### src/rtl/uart_rx_fifo.sv
// Receive-side buffer behind the UART receiver: acknowledges each byte and queues it with its FE tag.
// Optional: define UART_RX_FIFO_DROP_FE_EN to discard framing-error bytes instead of storing them.
`timescale 1ns/1ps
module uart_rx_fifo #(
  parameter int DATA_LENGTH = 8,
  parameter int DEPTH       = 16,
  parameter int CNT_W       = $clog2(DEPTH + 1)
) (
  input  logic                   clk,
  input  logic                   reset,
  input  logic [DATA_LENGTH-1:0] rx_data,
  input  logic                   rdrf,
  input  logic                   fe,
  output logic                   rdrf_clr,
  input  logic                   rd_en,
  output logic [DATA_LENGTH-1:0] rd_data,
  output logic                   rd_fe,
  output logic                   rd_valid,
  output logic                   full,
  output logic [CNT_W-1:0]       count,
  output logic                   overrun,
  input  logic                   overrun_clr
);

  localparam int PTR_W = $clog2(DEPTH);
  localparam logic [CNT_W-1:0] FULL_CNT = CNT_W'(DEPTH);
`ifdef UART_RX_FIFO_DROP_FE_EN
  localparam int MEM_W = DATA_LENGTH;
`else
  localparam int MEM_W = DATA_LENGTH + 1;
`endif

  typedef enum logic [1:0] {IDLE, CAPTURE, WAIT_LOW} state_t;

  state_t             state, next_state;
  logic               rdrf_m, rdrf_s;
  logic               capture;
  logic               pop, space, drop_fe, wr_en, ovr_set;
  logic [PTR_W-1:0]   wr_ptr, rd_ptr;
  logic [MEM_W-1:0]   mem [DEPTH];
  logic [MEM_W-1:0]   head;
  logic [MEM_W-1:0]   wr_word;

  always_ff @(posedge clk or posedge reset) begin
    if (reset) begin
      rdrf_m <= 1'b0;
      rdrf_s <= 1'b0;
    end else begin
      rdrf_m <= rdrf;
      rdrf_s <= rdrf_m;
    end
  end

  always_ff @(posedge clk or posedge reset) begin
    if (reset) state <= IDLE;
    else       state <= next_state;
  end

  always_comb begin
    next_state = state;
    capture    = 1'b0;
    rdrf_clr   = 1'b0;
    unique case (state)
      IDLE:     if (rdrf_s) next_state = CAPTURE;
      CAPTURE: begin
        capture    = 1'b1;
        rdrf_clr   = 1'b1;
        next_state = WAIT_LOW;
      end
      WAIT_LOW: if (!rdrf_s) next_state = IDLE;
      default:  next_state = IDLE;
    endcase
  end

`ifdef UART_RX_FIFO_DROP_FE_EN
  assign drop_fe = fe;
  assign wr_word = rx_data;
`else
  assign drop_fe = 1'b0;
  assign wr_word = {fe, rx_data};
`endif

  // A pop in the same cycle frees the slot, so a full FIFO can still accept.
  assign pop     = rd_en && rd_valid;
  assign space   = (count != FULL_CNT) || pop;
  assign wr_en   = capture && !drop_fe && space;
  assign ovr_set = capture && !drop_fe && !space;

  always_ff @(posedge clk) begin
    if (wr_en) mem[wr_ptr] <= wr_word;
  end

  always_ff @(posedge clk or posedge reset) begin
    if (reset) begin
      wr_ptr <= '0;
      rd_ptr <= '0;
      count  <= '0;
    end else begin
      if (wr_en) wr_ptr <= wr_ptr + 1'b1;
      if (pop)   rd_ptr <= rd_ptr + 1'b1;
      if (wr_en && !pop)      count <= count + 1'b1;
      else if (!wr_en && pop) count <= count - 1'b1;
    end
  end

  always_ff @(posedge clk or posedge reset) begin
    if (reset)            overrun <= 1'b0;
    else if (ovr_set)     overrun <= 1'b1;
    else if (overrun_clr) overrun <= 1'b0;
  end

  assign head     = mem[rd_ptr];
  assign rd_valid = (count != '0);
  assign full     = (count == FULL_CNT);
  assign rd_data  = rd_valid ? head[DATA_LENGTH-1:0] : '0;
`ifdef UART_RX_FIFO_DROP_FE_EN
  assign rd_fe    = 1'b0;
`else
  assign rd_fe    = rd_valid & head[DATA_LENGTH];
`endif

endmodule
### config.mk
export PLATFORM = ihp-sg13g2
export DESIGN_NAME = uart_rx_fifo
export DESIGN_NICKNAME = d
export VERILOG_FILES = /design/src/rtl/uart_rx_fifo.sv
export SDC_FILE = /design/constraint.sdc
export NUM_CORES = 1
export LEC_CHECK = 0
export BUFFER_PORTS_ARGS = -buffer_cell sg13g2_buf_1
export CAP_MARGIN = 30
export CORE_MARGIN = 24
export CORE_UTILIZATION = 60
export DETAILED_ROUTE_END_ITERATION = 12
export PLACE_DENSITY = 0.81
export SYNTH_ARGS = -nofsm -noshare
export SYNTH_HDL_FRONTEND = slang
export SYNTH_SLANG_ARGS = --single-unit
### constraint.sdc
create_clock -name clk -period 1.73 [get_ports clk]
set_input_delay 0.346 -clock clk [delete_from_list [all_inputs] [get_ports clk]]
set_output_delay 0.346 -clock clk [all_outputs]
set_load 0.05 [all_outputs]
## After elaboration in Yosys (flattened, before gate mapping)

Memories as Yosys holds them, arrays and structs flattened.
Index checks and enable logic that the tools add are counted.

- $add $sub $neg: 4
- Equal/unequal tests: 6
- Mux-type cells: 11
- Bitwise logic cells: 1
- Reduce and logical (&&, ||, !) cells: 14

Operators with widths:

| cell | number |
|---|---|
| 2-to-1 mux 5 bit | 2 |
| adder 4 x 1 -> 4 bit, second input constant | 2 |
| 2-to-1 mux 8 bit | 1 |
| one-hot mux 2 bit (3 select lines) | 1 |
| adder 5 x 1 -> 5 bit, second input constant | 1 |
| equality test 5 bit, second input constant | 1 |
| logical AND 1 bit | 5 |
| 2-to-1 mux 1 bit | 5 |
| != test 5 bit, second input constant | 1 |
| nonzero test 5 bit | 1 |
| subtractor 5 x 1 -> 5 bit, second input constant | 1 |
| 2-to-1 mux 2 bit | 2 |
| != test 2 bit, second input constant | 2 |
| nonzero test 2 bit | 2 |
| logical NOT 1 bit | 3 |
| equality test 2 x 1 -> 1 bit, second input constant | 1 |
| equality test 2 bit, second input constant | 1 |
| logical NOT 2 bit | 1 |
| AND reduction 2 bit | 1 |
| AND 1 bit | 1 |
| logical OR 1 bit | 1 |

- Flip-flop bits (word level): 18
- RAM bits: 144
- Input port bits: 14
- Output and inout bits: 18
- Logic and storage cells: 44
- Memories kept: 1

Memory list:

| memory | words | width | read ports | clocked after memory_dff | wr ports | line | RTL |
|---|---|---|---|---|---|---|---|
| mem | 16 | 9 | 1 | 0 | 1 | 40 | `logic [MEM_W-1:0] mem [DEPTH];` |

## Depth between registers and ports, before layout

Gate-level depths: netlist of run 1.

- Depth in word-level cells: 8
- Depth in mapped cells: 8
- Depth with buffers taken out: 6

## Least setup slack after synthesis of run 1

OpenSTA, ideal clock, no wires.

- Path type: reg2out
- From: reg count[0]
- To: out rd_data[0]
- Arrival time: 1264 ps
- Data required time: 1384 ps
- Path slack: 120 ps
- Stages on the path, launching flop included: 7
- Cells stage by stage: dfrbpq_1 buf_8 nor3_1 and2_1 buf_1 inv_1 and2_1

- Cells in the longest elaborated chain, start to end: 2

RTL lines:

| item | line | RTL |
|---|---|---|
| start: declaration | 20 | `output logic [CNT_W-1:0] count,` |
| start signal: assignment | 101 | `if (wr_en && !pop) count <= count + 1'b1;` |
| start signal: assignment | 102 | `else if (!wr_en && pop) count <= count - 1'b1;` |
| nonzero test 5 bit | 113 | `assign rd_valid = (count != '0);` |
| named net rd_valid | 18 | `output logic rd_valid,` |
| 2-to-1 mux 8 bit | 115 | `assign rd_data = rd_valid ? head[DATA_LENGTH-1:0] : '0;` |
| end: declaration | 16 | `output logic [DATA_LENGTH-1:0] rd_data,` |

The timed path passes the listed nets, and every way through them passes these cells.

## Final worst setup path of run 1

- From: reg rd_ptr[0]
- To: out rd_data[0]

- Cells in the longest elaborated chain, start to end: 2

RTL lines:

| item | line | RTL |
|---|---|---|
| start: declaration | 39 | `logic [PTR_W-1:0] wr_ptr, rd_ptr;` |
| start signal: assignment | 100 | `if (pop) rd_ptr <= rd_ptr + 1'b1;` |
| memory read (16 x 9 bit) | - |  |
| 2-to-1 mux 8 bit | 115 |  |

No other way between the ends.

==> qor.csv, run 1 <==
metric;value;unit
sequential share of the synthesized area;56.5;%
status;finished with violations;
non-filler cells, final;770;
WHS Endpoint;rdrf_m$_DFF_PP0_;
xor and xnor area share after synthesis;1.34;%
post-synthesis area per instance;26.9;sq um
area leader, netlist;dfrbpq_1;
first-pass GRT wire length;38.1;mm
total net switching power;0.00389;W
final hold vios;0;
Via density;6.15;
Slew Limit Fails;0;
Final setup viols;5;
Synth area leaders;dfrbpq_1, mux2_1, mux4_1, buf_8, buf_1;
final setup margin;-19.7;ps
Fmax;572;MHz
First-pass DRT Iterations;4;
remaining antenna violation count;0;
main combinational cell family by area after synthesis;multiplexers;
vias in the first global route;5195;
Hold/Removal Path Class;in2reg;
clock skew;6.82;ps
r2r worst-path depth;8;
Max Cap Viol;0;
PortBufs;31;
H-tree depth;5;
crit-path max cell delay;240;ps
GRT Overall Usage;8.58;%
most common cell after layout, fill and taps aside;dfrbpq_1;
fraction of the mapped netlist area in simple logic gates;4.75;%
failing checks;max-fanout violations, negative setup slack;
switch share;22.8;%
Ys Warns;1;
synth unique cells;34;
placed cell count;714;
Hold Buf Count CTS;0;
setup tns final;-49.6;ps
CP delay by family, top;multiplexers;
clock buffers created by TritonCTS;49;
DP Wirelength;17.5;mm
Die W;201;um
Least-Margin Pin Slew;545;ps
hold_sp;rdrf;
io pins;32;
core footprint;22500;sq um
CTS tree;done;
Ant. Diodes;0;
drt drc;0;
footprint of the multi-input gates;5400;sq um
initial core utilization;62.5;%
min Tclk post-route;1750;ps
DR vias;4736;
GR Overflow Total;0;
initial antenna violation count;0;
CP max-delay cell;mux4_1;
flop2flop setup slack;130;ps
Mapped Area;14100;sq um
Reg clk slew, reported paths;30;ps
Clock Tree Buf Depth;3;
most frequent CP cell;buf_8;
Primary FF master, synth;dfrbpq_1;
critical path peak fanout;7;
internal power;0.0132;W
Startpoint Class;register;
Worst Path Required;1380;ps
R2R Path Start;state[1]$_DFFE_PP0P_;
Metal4 routed WL;694;um
FF+latch area;7940;sq um
CP arrival;1400;ps
share of the synthesized area in the top cell type;56.5;%
num tapcells;0;
Cell Rows;39;
most frequent cells in the layout;dfrbpq_1, tiehi, mux2_1;
compound-gate portion of the synthesized area;1.17;%
crit share post-route;101;%
Metal2 WL;13.9;mm
Area Overhead vs Synth;22.9;%
CTS sink cnt;162;
Gate power share;30.0;%
Tot Pwr;0.0171;W
nets;784;
max-fanout violation count;1;
Metal3 wire len;10.2;mm
Wirelength per Cell;32.2;um
final WL;24.8;mm
Setup crit end kind;output port;
Die Area;40400;sq um
CP Class;reg2out;
mux cell area share after synthesis;31.0;%
PwrDens;989;nW/um^2
Fill cells;797;
post-synthesis register bit count;162;
Root Driver;buf_8;
RR Endpoint;mem[7][1]$_DFFE_PP_;
fraction of layout cells with a size suffix above 1;13.4;%
WHS Path Cells;1;
largest net degree at the start of global routing;17;
Worst slew margin;78.3;%
later-pin clock latency in the skew report;370;ps
Clk pwr share;23.3;%
sequential share of power;46.7;%
crit path buf inv count;3;
leakage;480;nW
worst-path cell chain;buf_8 > buf_8 > mux4_1 > mux4_1 > and2_1 > buf_8;
unrepaired setup endpoints after global routing;yes;
Post-Synthesis Cells;522;
Iteration-0 DRC Markers;217;
GP Congestion;0.472;
Die H;201;um
peak supply drop;4.35;mV
[metal layers]
metal   GRT usage, %  part of all wire, %  up-vias
Metal1             -                    -     2441
Metal2          22.5                   56     2188
Metal3          12.9                   41      105
Metal4             0                  2.8        2
Metal5             0                0.012        -
[repair_timing]
action	4_1_cts	5_1_grt
gates cloned	0	0
resized for setup	31	4
setup endpoints to repair	9	10
hold endpoints to repair	0	0
pin swaps	0	1
setup buffers	2	3
[cell usage after synthesis, drive strengths merged (5+ instances only)]
| master | number |
|---|---|
| nand2 | 17 |
| nor2 | 11 |
| nor3 | 8 |
| mux2 | 145 |
| and2 | 12 |
| dfrbpq | 162 |
| nand2b | 5 |
| nand3 | 7 |
| mux4 | 45 |
| xnor2 | 10 |
| inv | 9 |
| buf | 57 |
[worst reg2reg max path, stage by stage (launching register included)]
cell and delay, ps:
dfrbpq_1 190, nand2b_1 110, buf_1 170, inv_4 50
nand2_1 100, nor3_1 230, nand2b_1 170, buf_1 270
mux2_1 190
[final cells by class]
| class | instances | area share (%) |
|---|---|---|
| Sequential cell | 162 | 46.0 |
| Multi-Input combinational cell | 293 | 31.2 |
| Clock buffer | 49 | 8.71 |
| Timing Repair Buffer | 111 | 7.65 |
| Tie cell | 144 | 6.05 |
| Inverter | 9 | 0.326 |
| Clock inverter | 2 | 0.0630 |
[power groups by stage]
stage                     sequential [W]  combinational, W  clock (W)
after global routing             0.00811           0.00543    0.00416
after global placement           0.00794           0.00469          0
after floorplan                  0.00778           0.00368          0
after detailed placement         0.00801           0.00475          0
after CTS                        0.00797           0.00509    0.00400
final                            0.00797           0.00513    0.00397
[sequential cells by signal (all words and copies together), names as in the netlist]
name / count
count: 5
mem: 144
overrun: 1
rd_ptr: 4
rdrf_m: 1
rdrf_s: 1
state: 2
wr_ptr: 4
[worst max-delay path by stage]
stage	startpoint	to	slack [ps]	cells after the start
after floorplan	count[0]$_DFFE_PP0P_	rd_data[0]	120	6
after global placement	rd_en	mem[7][8]$_DFFE_PP_	160	7
after detailed placement	rd_en	mem[1][0]$_DFFE_PP_	90	6
after CTS	rd_ptr[0]$_DFFE_PP0P_	rd_data[0]	-20	6
after global routing	rd_ptr[0]$_DFFE_PP0P_	rd_data[0]	-80	6
final	rd_ptr[0]$_DFFE_PP0P_	rd_data[0]	-20	6
[kinds of logic after synthesis]
kind of cell | count (synthesis)
buffers and inverters | 66
muxes | 190
DFF | 162
other | 1
AOI/OAI and AO/OA | 15
xor gates and xnor gates | 13
and+or+nand+nor | 75
[stage by stage]
stage | hold WS [ps] | cell area [sq um] | worst slack (ps) | util, %
5_1_grt | 28.2 | 17300 | -76.5 | 76.8
4_1_cts | 35.4 | 17200 | -20.5 | 76.5
3_3_place_gp | 190 | 15400 | 156 | 68.7
6_report | 60.5 | 17300 | -19.7 | 76.8
3_5_place_dp | 190 | 15400 | 89.7 | 68.7
2_1_floorplan | 184 | 15100 | 120 | -
(Power assumes the default switching activity.)
==> inputs of run 2 (changes only) <==
==> constraint.sdc (replaced) <==
create_clock -name clk -period 1.73 [get_ports clk]
set_input_delay 0.346 -clock clk [delete_from_list [all_inputs] [get_ports clk]]
set_output_delay 0.346 -clock clk [all_outputs]
set_load 0.01 [all_outputs]
==> run 2 against run 1 <==
Net effect: the flow still finishes with violations (max-fanout violations, negative setup slack); fmax is 0.88% higher; worst hold slack got worse by 3.3 ps; power shrank 4.6%; via count is 0.76% lower; highest routed layer is now Metal4; worst setup slack better by 15 ps; clock skew about the same; critical endpoint is now rd_data[2]; clock power is essentially flat; critical path depth unchanged; register-to-register slack about the same; combinational power down 16%; first-iteration DRC count down 1.4%.
==> qor.csv, run 2 (same netlist as run 1, synthesis figures left out) <==
metric;value;unit;change
later-pin clock latency in the skew report;370;ps;about the same
vias in the first global route;5191;;was 5195
failing checks;max-fanout violations, negative setup slack;;unchanged
Setup crit end kind;output port;;unchanged
max-fanout violation count;1;;unchanged
Cell Rows;39;;unchanged
crit share post-route;100;%;was 101%
Ant. Diodes;0;;unchanged
design area;17100;sq um;was 17300 sq um
Area Overhead vs Synth;21.7;%;was 22.9%
Reg with most FFs;mem;;unchanged
Die Area;40400;sq um;unchanged
clock buffers created by TritonCTS;49;;unchanged
Hold/Removal Path Class;in2reg;;unchanged
Slew Limit Fails;0;;unchanged
CP arrival;1390;ps;was 1400 ps
Fmax;577;MHz;was 572 MHz
Root Driver;buf_8;;unchanged
final WL;24.7;mm;was 24.8 mm
final setup margin;-4.48;ps;was -19.7 ps
Final setup viols;1;;was 5
DP Wirelength;17.8;mm;was 17.5 mm
non-filler cells, final;771;;was 770
io pins;32;;unchanged
first-pass GRT wire length;38.2;mm;was 38.1 mm
r2r worst-path depth;8;;unchanged
Die W;201;um;unchanged
largest net degree at the start of global routing;17;;unchanged
Startpoint Class;register;;unchanged
Iteration-0 DRC Markers;214;;was 217
drt drc;0;;unchanged
RR Endpoint;mem[2][2]$_DFFE_PP_;;was mem[7][1]$_DFFE_PP_
flop2flop setup slack;140;ps;was 130 ps
critical path peak fanout;6;;was 7
CP Class;reg2out;;unchanged
final hold slack;57.2;ps;was 60.5 ps
Reg clk slew, reported paths;30;ps;about the same
Largest register FFs;144;;unchanged
Clock Tree Buf Depth;3;;unchanged
setup tns final;-4.48;ps;was -49.6 ps
peak supply drop;15.1;mV;was 4.35 mV
nets;785;;was 784
min Tclk post-route;1730;ps;was 1750 ps
most common cell after layout, fill and taps aside;dfrbpq_1;;unchanged
core footprint;22500;sq um;unchanged
GP Congestion;0.490;;was 0.472
H-tree depth;5;;unchanged
Die H;201;um;unchanged
initial core utilization;62.5;%;unchanged
Post-DP Area;15300;sq um;was 15400 sq um
PwrDens;953;nW/um^2;was 989 nW/um^2
leakage;488;nW;was 480 nW
most frequent cells in the layout;dfrbpq_1, tiehi, mux2_1;;unchanged
Worst Path Required;1380;ps;about the same
GR Overflow Total;0;;unchanged
fraction of layout cells with a size suffix above 1;13.4;%;about the same
Tot Pwr;0.0163;W;was 0.0171 W
Wirelength per Cell;32.0;um;was 32.2 um
unrepaired setup endpoints after global routing;yes;;unchanged
Hold Buf Count CTS;0;;unchanged
Max Cap Viol;0;;unchanged
clock skew;7.30;ps;was 6.82 ps
R2R Path Start;state[1]$_DFFE_PP0P_;;unchanged
WHS Path Cells;1;;unchanged
CTS sink cnt;162;;unchanged
Least-Margin Pin Slew;472;ps;was 545 ps
initial antenna violation count;0;;unchanged
WHS Endpoint;rdrf_m$_DFF_PP0_;;unchanged
num tapcells;0;;unchanged
Worst slew margin;81.2;%;was 78.3%
DR vias;4700;;was 4736
PortBufs;31;;unchanged
placed cell count;717;;was 714
hold_sp;rdrf;;unchanged
final hold vios;0;;unchanged
GRT Overall Usage;8.57;%;was 8.58%
CTS tree;done;;unchanged
First-pass DRT Iterations;4;;unchanged
remaining antenna violation count;0;;unchanged
status;finished with violations;;unchanged
biggest regs;mem x144, count x5;;unchanged
Via density;6.10;;was 6.15
==> run 2: changes by cell type in the layout (fill, tap and decap cells not counted), sizes merged <==
cell  previous run  this run
buf            160       161
==> run 2: cell type report <==
class	count	area, sq um
Sequential cell	162	7940
Clock inverter	2	10.9
Inverter	9	56.2
Tie cell	144	1050
Timing Repair Buffer	112	1160
Multi-Input combinational cell	293	5390
Clock buffer	49	1500
Fill cell	806	5400
==> run 2: routing by layer <==
metal	vias up	track usage, %	routed length [um]	share of wire, %
Metal1	2428	-	-	-
Metal3	81	12.9	10300	42
Metal4	0	0.366	724	2.9
Metal5	-	0	0	0
Metal2	2191	22.1	13700	55
==> run 2: how the worst max path moves through the flow <==
stage / start / to / depth (start not counted)
finish: rd_ptr[0]$_DFFE_PP0P_ / rd_data[2] / 6
CTS: rd_ptr[0]$_DFFE_PP0P_ / rd_data[2] / 6
detailed placement: rd_en / mem[2][0]$_DFFE_PP_ / 7
global route: rd_ptr[0]$_DFFE_PP0P_ / rd_data[6] / 6
global placement: rd_en / mem[2][2]$_DFFE_PP_ / 7
floorplan: rd_ptr[0]$_DFFE_PP0P_ / rd_data[4] / 5
==> run 2: what timing repair did <==
| item | CTS | global route |
|---|---|---|
| endpoints found under the setup margin | 9 | 9 |
| gates resized for setup | 29 | 13 |
| setup buffers | 0 | 3 |
| endpoints found under the hold margin | 0 | 0 |
==> run 2: worst max-delay path, cell delays in order, from the launching register on <==
cell and delay, ps:
dfrbpq_2 200, buf_8 100, buf_16 80, mux4_1 250, mux4_1 210, and2_1 80, buf_2 80
==> run 2: power by group <==
| group | internal (W) | switching (W) |
|---|---|---|
| Combinational | 0.00280 | 0.00154 |
| Sequential | 0.00730 | 0.000656 |
| Clock | 0.00274 | 0.00125 |
==> run 2: metrics by stage <==
stage          worst slack, ps  util, %
6_report                 -4.48     76.0
5_1_grt                  -73.0     76.0
4_1_cts                  -33.5     75.5
3_5_place_dp              83.9     68.0
3_3_place_gp               156     68.0
2_1_floorplan              369        -
